--- src/rtl/down_timer.sv ---
// down_timer: loadable WIDTH-bit down counter / timeout source.
// The decrement path is a ripple chain of half-subtractor cells whose
// borrow-in at bit 0 is En. A three-state FSM (IDLE, RUN, DONE) decides
// when the chain result is written back to the count register.
// Optional build macro: DOWN_TIMER_AUTORELOAD_EN. When it is defined, the
// terminal decrement reloads the last loaded value and the timer stays in
// RUN, giving a periodic Done pulse. The default build is one-shot.
// Handshake: none. Load is a single-cycle strobe sampled on the rising
// Clk edge and takes priority over En. En is a level-sensitive enable.
// Done is a registered pulse lasting exactly one cycle per terminal event.
module down_timer #(
  parameter int WIDTH = 3
) (
  input  logic             Clk,
  input  logic             Rst,
  input  logic             Load,
  input  logic [WIDTH-1:0] LoadVal,
  input  logic             En,
  output logic [WIDTH-1:0] Count,
  output logic             Borrow,
  output logic             Done,
  output logic             Busy,
  output logic [1:0]       DbgState_o
);

  typedef enum logic [1:0] {
    IDLE = 2'd0,
    RUN  = 2'd1,
    DONE = 2'd2
  } state_e;

  state_e           state_q;
  logic [WIDTH-1:0] count_q;
  logic [WIDTH-1:0] count_d;
  logic             done_q;
  logic [WIDTH:0]   chain_b;
`ifdef DOWN_TIMER_AUTORELOAD_EN
  logic [WIDTH-1:0] reload_q;
`endif

  // Ripple chain of half-subtractor cells: diff = a ^ b_in, b_out = ~a & b_in.
  always_comb begin
    count_d    = '0;
    chain_b    = '0;
    chain_b[0] = En;
    for (int i = 0; i < WIDTH; i++) begin
      count_d[i]     = count_q[i] ^ chain_b[i];
      chain_b[i + 1] = ~count_q[i] & chain_b[i];
    end
  end

  // FSM with registered count, reload value and Done pulse.
  always_ff @(posedge Clk or posedge Rst) begin
    if (Rst) begin
      state_q  <= IDLE;
      count_q  <= '0;
      done_q   <= 1'b0;
`ifdef DOWN_TIMER_AUTORELOAD_EN
      reload_q <= '0;
`endif
    end else if (Load) begin
      // Load wins over everything, including a terminal decrement.
      count_q  <= LoadVal;
      done_q   <= 1'b0;
`ifdef DOWN_TIMER_AUTORELOAD_EN
      reload_q <= LoadVal;
`endif
      state_q  <= (LoadVal != '0) ? RUN : IDLE;
    end else begin
      done_q <= 1'b0;
      case (state_q)
        RUN: begin
          // Count is never 0 in RUN, so it is either 1 (terminal) or larger.
          if (En) begin
            if (count_q == WIDTH'(1)) begin
              done_q <= 1'b1;
`ifdef DOWN_TIMER_AUTORELOAD_EN
              count_q <= reload_q;
`else
              count_q <= '0;
              state_q <= DONE;
`endif
            end else begin
              count_q <= count_d;
            end
          end
        end
        default: begin
          // IDLE and DONE hold the count; En only affects Borrow here.
        end
      endcase
    end
  end

  assign Count      = count_q;
  assign Borrow     = chain_b[WIDTH];
  assign Done       = done_q;
  assign Busy       = (state_q == RUN);
  assign DbgState_o = state_q;

endmodule

--- config.mk ---
export PLATFORM = ihp-sg13g2
export DESIGN_NAME = down_timer
export DESIGN_NICKNAME = d
export VERILOG_FILES = /design/src/rtl/down_timer.sv
export SDC_FILE = /design/constraint.sdc
export NUM_CORES = 1
export LEC_CHECK = 0
export BUFFER_PORTS_ARGS = -buffer_cell sg13g2_buf_2
export CORE_AREA = 18 18 81 84
export CTS_CLUSTER_DIAMETER = 80
export DETAILED_ROUTE_END_ITERATION = 8
export DIE_AREA = 0 0 99 102
export PLACE_DENSITY = 0.36
export SETUP_SLACK_MARGIN = 0.4
export SLEW_MARGIN = 5
export SYNTH_ARGS = -nofsm -noshare
export SYNTH_HDL_FRONTEND = slang
export SYNTH_SLANG_ARGS = --single-unit
--- constraint.sdc ---
create_clock -name Clk -period 0.8 [get_ports Clk]
set_input_delay 0.04 -clock Clk [delete_from_list [all_inputs] [get_ports Clk]]
set_output_delay 0.04 -clock Clk [all_outputs]
set_load 0.05 [all_outputs]
# After elaboration in Yosys (flattened, before gate mapping)
# Index checks and enable logic that the tools add are counted.
op_classes:
  n_addsub: 0
  n_mul: 0
  div_mod_pow: 0
  n_lt_le_gt_ge: 0
  n_eq_ne: 2
  shifts: 0
  n_mux: 13
  bitwise_logic: 9
  reduce_logical: 6
op_table:
  columns: ["op", "count"]
  rows:
  - ["$mux 3", 4]
  - ["$mux 2", 4]
  - ["$reduce_bool 2->1", 3]
  - ["$mux 1", 5]
  - ["$and 1x1->1", 3]
  - ["$eq 3x1->1 const B", 1]
  - ["$not 1->1", 3]
  - ["$reduce_and 3->1", 1]
  - ["$reduce_bool 3->1", 1]
  - ["$xor 1x1->1", 3]
  - ["$eq 2x1->1 const B", 1]
  - ["$reduce_and 2->1", 1]
word_totals:
  ff_bits: 6
  latchBits: 0
  ramBits: 0
  rom_bits: 0
  input_bits: 7
  output_inout_bits: 8
  elab_cells: 33
  mem_count: 0

# Logic depth before layout (Yosys ltp)
# Gate-level depths: netlist (run 1).
depth:
  depth_word: 8
  ltp_mapped: 4
  mapped_depth_nobuf: 4

# Worst setup path after synthesis (run 1)
# OpenSTA, ideal clock, no wires.
synth_timing:
  path_kind: "register to output"
  startpoint: "register count_q[1], in the netlist Count[1]"
  endpoint: "output Borrow"
  arrival_time_ns: 0.960
  t_required_ns: 0.760
  path_slack_ns: -0.200
  stages_incl_launch_ff: 3
  n_path_buf: 0
  cell_sequence: "dfrbpq_1 > nand2b_1 > nor3_1"
synth_between:
  elab_chain_cells: 3
synth_rtl:
  columns: ["item", "line_no", "text"]
  rows:
  - ["from (decl)", "33", "logic [WIDTH-1:0] count_q;"]
  - ["from (signal assigned)", "63", "count_q <= LoadVal;"]
  - ["from (signal assigned)", "84", "count_q <= count_d;"]
  - ["$not 1->1", "48", "chain_b[i + 1] = ~count_q[i] & chain_b[i];"]
  - ["$and 1x1->1 (2 in a row)", "48", null]
  - ["to (decl)", "20", "output logic Borrow,"]
# No other way between the ends.

# Worst setup path after layout (run 1)
layout_timing:
  startpoint: "register state_q[0], in the netlist DbgState_o[0]"
  endpoint: "register count_q[2], in the netlist Count[2]"
layout_between:
  elab_chain_cells: 3
layout_rtl:
  columns: ["item", "line_no", "text"]
  rows:
  - ["from (decl)", "32", "state_e state_q;"]
  - ["from (signal assigned)", "68", "state_q <= (LoadVal != '0) ? RUN : IDLE;"]
  - ["$eq 2x1->1", "71", "case (state_q)"]
  - ["$reduce_bool 2->1 (no line)", null, null]
  - ["$reduce_and 2->1 (no line)", null, null]
# No other way between the ends.
# A chain may end at the register's enable or synchronous reset.

==> summary.txt, run 1 <==
STA
  – Unrepaired setup endpoints after global routing: true
  – Fin crit share: 0.948
  – Final hold slack: 57.6 ps
  – Fin crit period: 758 ps
  – Final setup fails: 0
  – Endpoints failing hold: 0
  – Worst Setup Slack, final: 41.9 ps
  – Clock skew: 2.32 ps
  – Max Clock Freq: 1320 MHz
  – Max-fanout violation count: 0
  – Final TNS setup: 0 ps
  – Max_slew headroom: 0.927
  – Pins over their slew limit: 0
  – Worst Tran Pin Value: 183 ps

Yosys
  – Largest family of logic cells by synthesized area: simple AND/OR/NAND/NOR gates
  – Syn Area/Cell: 15.0 µm²
  – Mapped Nets: 47
  – Synth Register Bits: 6
  – Compound-gate portion of the synthesized area: 0.0936
  – Yosys cell types: 17
  – Post-synthesis sequential area ratio: 0.489
  – Synthesized area: 601 µm²
  – Simple-gate share of the synthesized area: 0.332
  – Post-synthesis mux area share: 0
  – Synthesis warning total: 1
  – Post-synthesis xor/xnor area fraction: 0.0242
  – Post-Synthesis Cells: 40

Global routing
  – Initial antenna violation count: 0
  – Global-route wire length before repair: 2.39 mm
  – Number of global-route vias before repair: 376
  – GRT overflow: 0
  – Total Routing Usage GR: 0.0233
  – Largest net degree at the start of global routing: 9

Pwr
  – Internal cell power: 0.000723 W
  – Sw Pwr: 0.000266 W
  – Combinational Power Share: 0.353
  – Sequential power share: 0.475
  – Maximum vdd drop: 6580 µV
  – Clock share of power: 0.172
  – Pwr dens: 872 mW/mm²
  – Lkg Pwr: 189 nW
  – Sw Ratio: 0.269

Layout
  – P&R area growth vs syn: 88.8%
  – Layout Nets: 81
  – Share of cells above drive strength 1: 0.479
  – Number of diodes: 0
  – Cell area after layout: 0.00113 mm²

Critical path
  – Critical path class: reg2reg
  – Reg-to-reg critical path startpoint: DbgState_o[0]$_DFFE_PP0P_
  – WP data required: 830 ps
  – CP arrival: 790 ps
  – Critical Path Fanout Max: 3
  – Worst setup startpoint: DbgState_o[0]$_DFFE_PP0P_
  – CP endpoint kind: flip-flop
  – Startpoint Class: flip-flop

Clock network
  – CTS tree: done
  – CTS Buf Count: 3
  – H-tree depth: 1
  – Root buf cell: buf_2
  – Clock Sinks: 6
  – Worst-skew pair later-pin latency: 150 ps
  – Clk slew on worst S/H paths: 50 ps
  – Hold-fix buffers at CTS: 0
  – CTS max path bufs: 2

Routing
  – Vias/cell: 4.96
  – Total wire length: 1.65 mm
  – DR WL/cell: 22.6 µm
  – DR iter-0 viols: 16
  – DRC violations left: 0
  – ANT nets after route: 0
  – DR vias: 362
  – Metal3 WL: 738 µm
  – WL Metal2: 915 µm
  – Routed length on Metal4: 0 µm
  – TritonRoute pass-1 iters: 2

Place
  – # port buffers: 14
  – GP Congestion: 0.459
  – Post-DP HPWL: 1.20 mm
  – Post-place instance area: 766 µm²
  – DP Worst Slack: 84.5 ps

Flow run
  – Reported max-cap violation count: 0

Die
  – Die Footprint: 0.0101 mm²
  – Core region area: 0.00401 mm²
  – N_taps: 0
  – Die Ht: 102 µm
  – Initial Utilization: 0.150
  – FP Rows: 17
  – Die width: 99 µm
  – Io pins: 15

Worst hold path
  – Min-delay src: LoadVal[0]
  – Hold Path Class: in2reg

Status
  – Status: completed
## Yosys cell counts
cell type | n | area share
a21oi_1 | 1 | 0.015
a22oi_1 | 1 | 0.018
nor3_1 | 3 | 0.045
xnor2_1 | 1 | 0.024
nor2b_1 | 3 | 0.045
nor2_1 | 1 | 0.012
nor4_1 | 1 | 0.018
nand2_1 | 2 | 0.024
dfrbpq_1 | 6 | 0.49
nand2b_1 | 5 | 0.076
nand3_1 | 2 | 0.030
nand4_1 | 2 | 0.036
or4_1 | 1 | 0.024
nand3b_1 | 1 | 0.021
inv_1 | 5 | 0.045
buf_2 | 1 | 0.015
o21ai_1 | 4 | 0.060
## layout by cell type (no fill, tap or decap), types with 2 or more instances in the layout
cell      instances
buf_1            10
nor2b_1           2
nand2_1           2
buf_2            13
buf_8             9
nand2b_1          4
buf_16            2
inv_1             4
nor3_2            2
dfrbpq_2          5
nand4_1           2
nand3_1           2
o21ai_1           4
## through the flow
stage / std cells / total power [W] / util
2_1_floorplan: 40 / 0.000610 / -
3_3_place_gp: 56 / 0.000679 / 0.191
3_5_place_dp: 56 / 0.000675 / 0.191
4_1_cts: 68 / 0.000930 / 0.248
5_1_grt: 73 / 0.00103 / 0.283
6_report: 73 / 0.000989 / 0.283
## worst paths after layout
| path | endpoint | slack [ps] | depth (start not counted) |
|---|---|---|---|
| worst max-delay path | Count[2]$_DFFE_PP0P_ | 40 | 6 |
| worst min-delay path | Count[0]$_DFFE_PP0P_ | 60 | 3 |
| worst max register to register | Count[2]$_DFFE_PP0P_ | 40 | 6 |
| worst min register to register | Done$_DFF_PP0_ | 380 | 2 |
| max in group asynchronous | Done$_DFF_PP0_ | 540 | 2 |
| min in group asynchronous | Count[2]$_DFFE_PP0P_ | 240 | 2 |
## per-layer routing
| metal | part of all wire | up-vias | global-route usage |
|---|---|---|---|
| Metal5 | 0 | - | 0 |
| Metal1 | - | 208 | - |
| Metal3 | 0.45 | 0 | 0.0386 |
| Metal2 | 0.55 | 154 | 0.0559 |
| Metal4 | 0 | 0 | 0 |
## worst max-delay path: stages (launching register included)
cell and delay, ps:
dfrbpq_2 200, buf_1 80, buf_1 80, nand2b_2 80
inv_4 50, nand4_1 90, nand3_1 70
## sequential cells by signal, indices dropped and copies added, names as in the netlist
signal and flops:
Done 1, Count 3, DbgState_o 2
## cells by family (layout without fill, tap and decap cells)
kind of cell,count (synthesis),in the layout
xor gates and xnor gates,1,1
and+or+nand+nor,21,21
AOI/OAI and AO/OA,6,6
DFF,6,6
buffers and inverters,6,39
## area by class of cell
class	count	area (µm²)
flip-flops and latches	6	303
repair buffers	30	459
inverters	5	32.7
multi-input cells	28	305
fillers	285	2880
clock buffers	4	34.5
## what timing repair did
action                                  CTS  global route
endpoints found under the setup margin   14            14
resized for setup                        19             9
setup buffers                             8             5
pin swaps                                 6             7
## power groups by stage
stage               sequential, W  combinational, W  clock [W]
floorplan                0.000523         0.0000866          0
global placement         0.000481          0.000198          0
detailed placement       0.000480          0.000195          0
CTS                      0.000469          0.000289   0.000172
global route             0.000473          0.000371   0.000190
finish                   0.000470          0.000350   0.000170
No activity file was read; power rests on OpenSTA's default activity.
==> inputs of run 2 (changes only) <==
--- a/config.mk
+++ b/config.mk
@@ -11,7 +11,6 @@
 export DETAILED_ROUTE_END_ITERATION = 8
 export DIE_AREA = 0 0 99 102
 export PLACE_DENSITY = 0.36
-export SETUP_SLACK_MARGIN = 0.4
 export SLEW_MARGIN = 5
 export SYNTH_ARGS = -nofsm -noshare
 export SYNTH_HDL_FRONTEND = slang
==> run 2 against run 1 <==
Register-to-register slack improved by 20 ps. Total power fell by 14%. Fmax rose by 0.52%. Hold slack improved by 6.2 ps. Clock skew rose by 4.2 ps. Critical path type is now reg2out. Critical endpoint is now Borrow. Design area fell by 27%. Cell count fell by 15%. Sequential share of layout area rose by 9.5 points. Largest power group unchanged.
==> summary.txt, run 2 (synthesis results as in run 1) <==
Pwr
  – Lkg Pwr: 199 nW (+5.4%)
  – Pwr dens: 1020 mW/mm² (+17%)
  – Tot Pwr: 0.000846 W (-14%)
  – Maximum vdd drop: 3120 µV (-53%)

Clock network
  – CTS Buf Count: 3 (unchanged)
  – Clk slew on worst S/H paths: 50 ps (about the same)
  – Hold-fix buffers at CTS: 0 (unchanged)
  – CTS tree: done
  – Worst-skew pair later-pin latency: 150 ps (about the same)
  – Clock Sinks: 6 (unchanged)
  – H-tree depth: 1 (unchanged)
  – CTS max path bufs: 2 (unchanged)
  – Root buf cell: buf_2

Die
  – N_taps: 0 (unchanged)
  – Core region area: 0.00401 mm² (unchanged)
  – FP Rows: 17 (unchanged)
  – Io pins: 15 (unchanged)
  – Die width: 99 µm (unchanged)
  – Die Ht: 102 µm (unchanged)
  – Die Footprint: 0.0101 mm² (unchanged)
  – Initial Utilization: 0.150 (unchanged)

Critical path
  – Critical Path Fanout Max: 4 (+1)
  – CP arrival: 710 ps (-80 ps)
  – CP endpoint kind: output pin
  – FF-to-FF path depth: 4 (-2)
  – WP data required: 760 ps (-70 ps)
  – Critical path class: reg2out
  – Worst setup startpoint: Count[1]$_DFFE_PP0P_
  – Startpoint Class: flip-flop
  – Reg-to-reg critical path startpoint: Count[1]$_DFFE_PP0P_

Layout
  – Layout Nets: 70 (-14%)
  – P&R area growth vs syn: 38.4%
  – Share of cells above drive strength 1: 0.403 (-0.0762)
  – Non-filler cells in the finished layout: 62 (-15%)
  – Largest register FFs: 3 (unchanged)
  – Commonest non-fill, non-tap cells in the layout: 17 x buf_2, 5 x buf_1
  – Commonest non-fill, non-tap cell in the layout: buf_2
  – Number of diodes: 0 (unchanged)
  – Post-route core utilization: 0.207 (-0.0756)

STA
  – Unrepaired setup endpoints after global routing: true
  – Final TNS setup: 0 ps (unchanged)
  – Pins over their slew limit: 0 (unchanged)
  – Worst Tran Pin Value: 185 ps (+2.05 ps)
  – Max Clock Freq: 1330 MHz (+0.52%)
  – Max-fanout violation count: 0 (unchanged)
  – Endpoints failing hold: 0 (unchanged)
  – Clock skew: 6.50 ps (+4.19 ps)
  – Final setup fails: 0 (unchanged)
  – Max_slew headroom: 0.926 (about the same)
  – Fin crit period: 754 ps (-3.91 ps)
  – Fin crit share: 0.943 (-0.00488)

Place
  – Post-DP HPWL: 1.26 mm (+4.6%)
  – GP Congestion: 0.472 (+2.9%)
  – Post-Place Cells: 56 (unchanged)
  – # port buffers: 14 (unchanged)

Worst hold path
  – Min-delay src: LoadVal[0]
  – Hold depth: 3 (unchanged)
  – Hold Path Class: in2reg

Routing
  – Vias/cell: 5.84 (+18%)
  – DR vias: 362 (unchanged)
  – TritonRoute pass-1 iters: 4 (+2)
  – DR WL/cell: 26.0 µm (+15%)
  – Total wire length: 1.61 mm (-2.7%)
  – ANT nets after route: 0 (unchanged)
  – DRC violations left: 0 (unchanged)
  – DR iter-0 viols: 21 (+5)

Global routing
  – GRT overflow: 0 (unchanged)
  – Total Routing Usage GR: 0.0241 (+0.000834)
  – Number of global-route vias before repair: 407 (+8.2%)
  – Largest net degree at the start of global routing: 9 (unchanged)
  – Global-route wire length before repair: 2.52 mm (+5.4%)
  – Initial antenna violation count: 0 (unchanged)

Flow run
  – Reported max-cap violation count: 0 (unchanged)

Status
  – Status: completed
run 2: cell count changes in the layout (fill, tap and decap cells not counted), sizes merged:
| cell | before | now |
|---|---|---|
| buf | 34 | 23 |
run 2: path summary, 6_finish.rpt:
check                                                  to  slack, ps
worst max-delay path                               Borrow         50
worst min-delay path                 Count[0]$_DFFE_PP0P_         60
worst max register to register       Count[2]$_DFFE_PP0P_         60
worst min register to register  DbgState_o[1]$_DFFE_PP0P_        310
max in group asynchronous            Count[2]$_DFFE_PP0P_        540
min in group asynchronous            Count[1]$_DFFE_PP0P_        240
run 2: metrics by stage:
step / setup slack, ps / cell area, µm² / hold slack (ps)
after global placement: 63.6 / 758 / 216
after CTS: 19.1 / 807 / 56.6
after detailed placement: 76.8 / 758 / 220
after floorplan: 5.15 / 617 / 139
after global routing: -14.7 / 831 / 64.0
final: 45.8 / 831 / 63.9
run 2: timing repair:
action                                  4_1_cts  5_1_grt
resized for setup                             2        3
pin swaps                                     0        1
endpoints found under the setup margin        1        6
setup buffers                                 1        1
run 2: critical path, stage by stage (launching register included):
cell and delay [ps]:
dfrbpq_2 200, nand2b_2 120, nor3_2 120, buf_8 120
run 2: cell type report:
type                    instances  area, µm²
fillers                       306       3180
repair buffers                 19        180
clock buffers                   4       34.5
inverters                       5       32.7
multi-input cells              28        283
flip-flops and latches          6        301
run 2: where the power goes:
| part | switching, W | internal (W) |
|---|---|---|
| clock network | 0.0000754 | 0.0000877 |
| logic | 0.000133 | 0.0000793 |
| registers | 0.0000264 | 0.000444 |
run 2: per-layer routing:
layer	track usage	up-vias	routed length (µm)
Metal5	0	-	0
Metal4	0	0	11
Metal3	0.0468	4	932
Metal2	0.0494	173	665
Metal1	-	185	-
==> inputs of run 3 (changes only) <==
--- a/config.mk
+++ b/config.mk
@@ -6,11 +6,13 @@
 export NUM_CORES = 1
 export LEC_CHECK = 0
 export BUFFER_PORTS_ARGS = -buffer_cell sg13g2_buf_2
+export CELL_PAD_IN_SITES_DETAIL_PLACEMENT = 2
+export CELL_PAD_IN_SITES_GLOBAL_PLACEMENT = 2
 export CORE_AREA = 18 18 81 84
 export CTS_CLUSTER_DIAMETER = 80
 export DETAILED_ROUTE_END_ITERATION = 8
 export DIE_AREA = 0 0 99 102
-export PLACE_DENSITY = 0.36
+export PLACE_DENSITY = 0.52
 export SLEW_MARGIN = 5
 export SYNTH_ARGS = -nofsm -noshare
 export SYNTH_HDL_FRONTEND = slang
==> run 3 against run 2 <==
Combinational power barely moved. Core utilization rose by 0.18 points. First-iteration DRC count fell by 52%. Via count fell by 4.7%. Critical path depth did not move. Setup slack got worse by 8.1 ps. Clock-buffer cell count fell by 1. Die area did not move. Routed wire length rose by 9.7%. Register-to-register slack barely moved. Largest cell class unchanged. Largest power group unchanged. Highest routed layer unchanged.
==> summary.txt, run 3 (synthesis results as in run 1) <==
Layout
  – Commonest non-fill, non-tap cell in the layout: buf_2
  – Largest register FFs: 3 (unchanged)
  – Number of diodes: 0 (unchanged)
  – Cell area after layout: 838 µm² (+0.87%)
  – Layout Nets: 72 (+2.9%)
  – Commonest non-fill, non-tap cells in the layout: 17 x buf_2, 5 x nand2b_1, 5 x buf_1
  – P&R area growth vs syn: 39.6%
  – Fill count: 308 (+0.65%)
  – Share of cells above drive strength 1: 0.381 (-0.0223)

STA
  – Endpoints failing hold: 0 (unchanged)
  – Pins over their slew limit: 0 (unchanged)
  – Max_slew headroom: 0.929 (+0.00278)
  – Unrepaired setup endpoints after global routing: true
  – Clock skew: 3.95 ps (-2.55 ps)
  – Fin crit period: 762 ps (+8.10 ps)
  – Max Clock Freq: 1310 MHz (-1.1%)
  – Final hold slack: 66.1 ps (+2.25 ps)
  – Worst Tran Pin Value: 178 ps (-6.98 ps)
  – Max-fanout violation count: 0 (unchanged)
  – Final setup fails: 0 (unchanged)
  – Fin crit share: 0.953 (+0.0101)

Worst hold path
  – Hold Path Class: in2reg
  – Hold depth: 3 (unchanged)
  – Hold worst-path end: Count[0]$_DFFE_PP0P_
  – Min-delay src: LoadVal[0]

Critical path
  – WP data required: 760 ps (about the same)
  – Startpoint Class: flip-flop
  – Critical path class: reg2out
  – CP endpoint kind: output pin
  – Critical Path Fanout Max: 5 (+1)
  – Largest stage delay, worst path: 210 ps (about the same)
  – CP arrival: 720 ps (about the same)
  – Critical-path cell list: nand2b_1, inv_4, buf_2
  – Cell family with most CP delay: flip-flops
  – Worst R2R Setup Slack: 60 ps (about the same)
  – FF-to-FF path depth: 4 (unchanged)
  – Buffer and inverter count on the worst path: 2 (+1)
  – Reg-to-reg critical path startpoint: DbgState_o[1]$_DFFE_PP0P_
  – Reg2reg end: Count[1]$_DFFE_PP0P_
  – CP max stage cell: dfrbpq_2

Clock network
  – H-tree depth: 1 (unchanged)
  – CTS tree: done
  – Clk slew on worst S/H paths: 40 ps (about the same)
  – Root buf cell: buf_2
  – CTS Buf Count: 3 (unchanged)
  – CTS max path bufs: 2 (unchanged)
  – Clock Sinks: 6 (unchanged)
  – Hold-fix buffers at CTS: 0 (unchanged)
  – Worst-skew pair later-pin latency: 150 ps (about the same)

Routing
  – Routed length on Metal4: 1 µm (-91%)
  – Metal3 WL: 775 µm (-17%)
  – DRC violations left: 0 (unchanged)
  – DR iter-0 viols: 10 (-52%)
  – Vias/cell: 5.48 (-6.2%)
  – WL Metal2: 987 µm (+48%)
  – ANT nets after route: 0 (unchanged)
  – DR WL/cell: 28.0 µm (+8.0%)
  – TritonRoute pass-1 iters: 3 (-1)
  – DR vias: 345 (-4.7%)
  – Total wire length: 1.77 mm (+9.7%)

Global routing
  – GRT overflow: 0 (unchanged)
  – Number of global-route vias before repair: 385 (-5.4%)
  – Largest net degree at the start of global routing: 9 (unchanged)
  – Global-route wire length before repair: 2.72 mm (+8.0%)
  – Initial antenna violation count: 0 (unchanged)
  – Total Routing Usage GR: 0.0267 (+0.00261)

Die
  – Die width: 99 µm (unchanged)
  – Die Ht: 102 µm (unchanged)
  – FP Rows: 17 (unchanged)
  – N_taps: 0 (unchanged)
  – Die Footprint: 0.0101 mm² (unchanged)
  – Initial Utilization: 0.150 (unchanged)
  – Core region area: 0.00401 mm² (unchanged)
  – Io pins: 15 (unchanged)

Place
  – GP Congestion: 0.472 (unchanged)
  – Post-place instance area: 757 µm² (-0.24%)
  – # port buffers: 14 (unchanged)
  – Post-DP HPWL: 1.33 mm (+5.1%)

Flow run
  – Reported max-cap violation count: 0 (unchanged)

Pwr
  – Lkg Pwr: 198 nW (-0.31%)
  – Pwr dens: 994 mW/mm² (-2.4%)
  – Maximum vdd drop: 3100 µV (-0.71%)

Status
  – Status: completed
## run 3: per-stage QoR
stage          power (W)  instances  utilization  worst slack (ps)  setup TNS (ps)
2_1_floorplan   0.000602         40            -              5.15               0
4_1_cts         0.000825         60        0.199              25.0               0
3_5_place_dp    0.000673         56        0.189              53.7               0
3_3_place_gp    0.000671         56        0.189              52.8               0
6_report        0.000833         63        0.209              37.7               0
5_1_grt         0.000881         63        0.209             -10.2           -10.3
## run 3: repair_timing
item,in CTS,in global routing
cloned,0,0
setup buffers,1,3
resized for setup,1,2
hold endpoints to repair,0,0
pin swaps,0,1
setup endpoints to repair,1,4
## run 3: worst max path at each step
stage / startpoint / to / slack (ps) / cells past startpoint
3_5_place_dp: DbgState_o[1]$_DFFE_PP0P_ / Count[0]$_DFFE_PP0P_ / 50 / 3
2_1_floorplan: Count[1]$_DFFE_PP0P_ / Borrow / 5 / 2
6_report: DbgState_o[1]$_DFFE_PP0P_ / Busy / 40 / 3
4_1_cts: DbgState_o[1]$_DFFE_PP0P_ / Busy / 30 / 3
3_3_place_gp: DbgState_o[1]$_DFFE_PP0P_ / Count[1]$_DFFE_PP0P_ / 50 / 3
5_1_grt: Count[1]$_DFFE_PP0P_ / Borrow / -10 / 3
## run 3: per-layer routing
metal	up-vias	track usage	share of wire
Metal1	190	-	-
Metal2	153	0.0649	0.56
Metal3	2	0.0438	0.44
Metal4	0	0	0.00057
Metal5	-	0	0
## run 3: layout make-up
class                      instances  area (µm²)  share of cell area
inverter                           5        32.7              0.0390
sequential                         6         299               0.357
multi-input combinational         28         278               0.331
timing repair buffer              21         201               0.240
clock buffer                       3        27.2              0.0325
## run 3: worst reg2reg max path: cells and delay by family (launching register included)
kind | cells | stage delay [ps]
flops | 1 | 210
simple gates | 3 | 320
buf+inv | 1 | 100
## run 3: power by group
group          switching [W]  internal, W  total [W]
Clock              0.0000734    0.0000738   0.000147
Combinational       0.000133    0.0000821   0.000215
Sequential         0.0000287     0.000442   0.000471
Total               0.000236     0.000598   0.000833
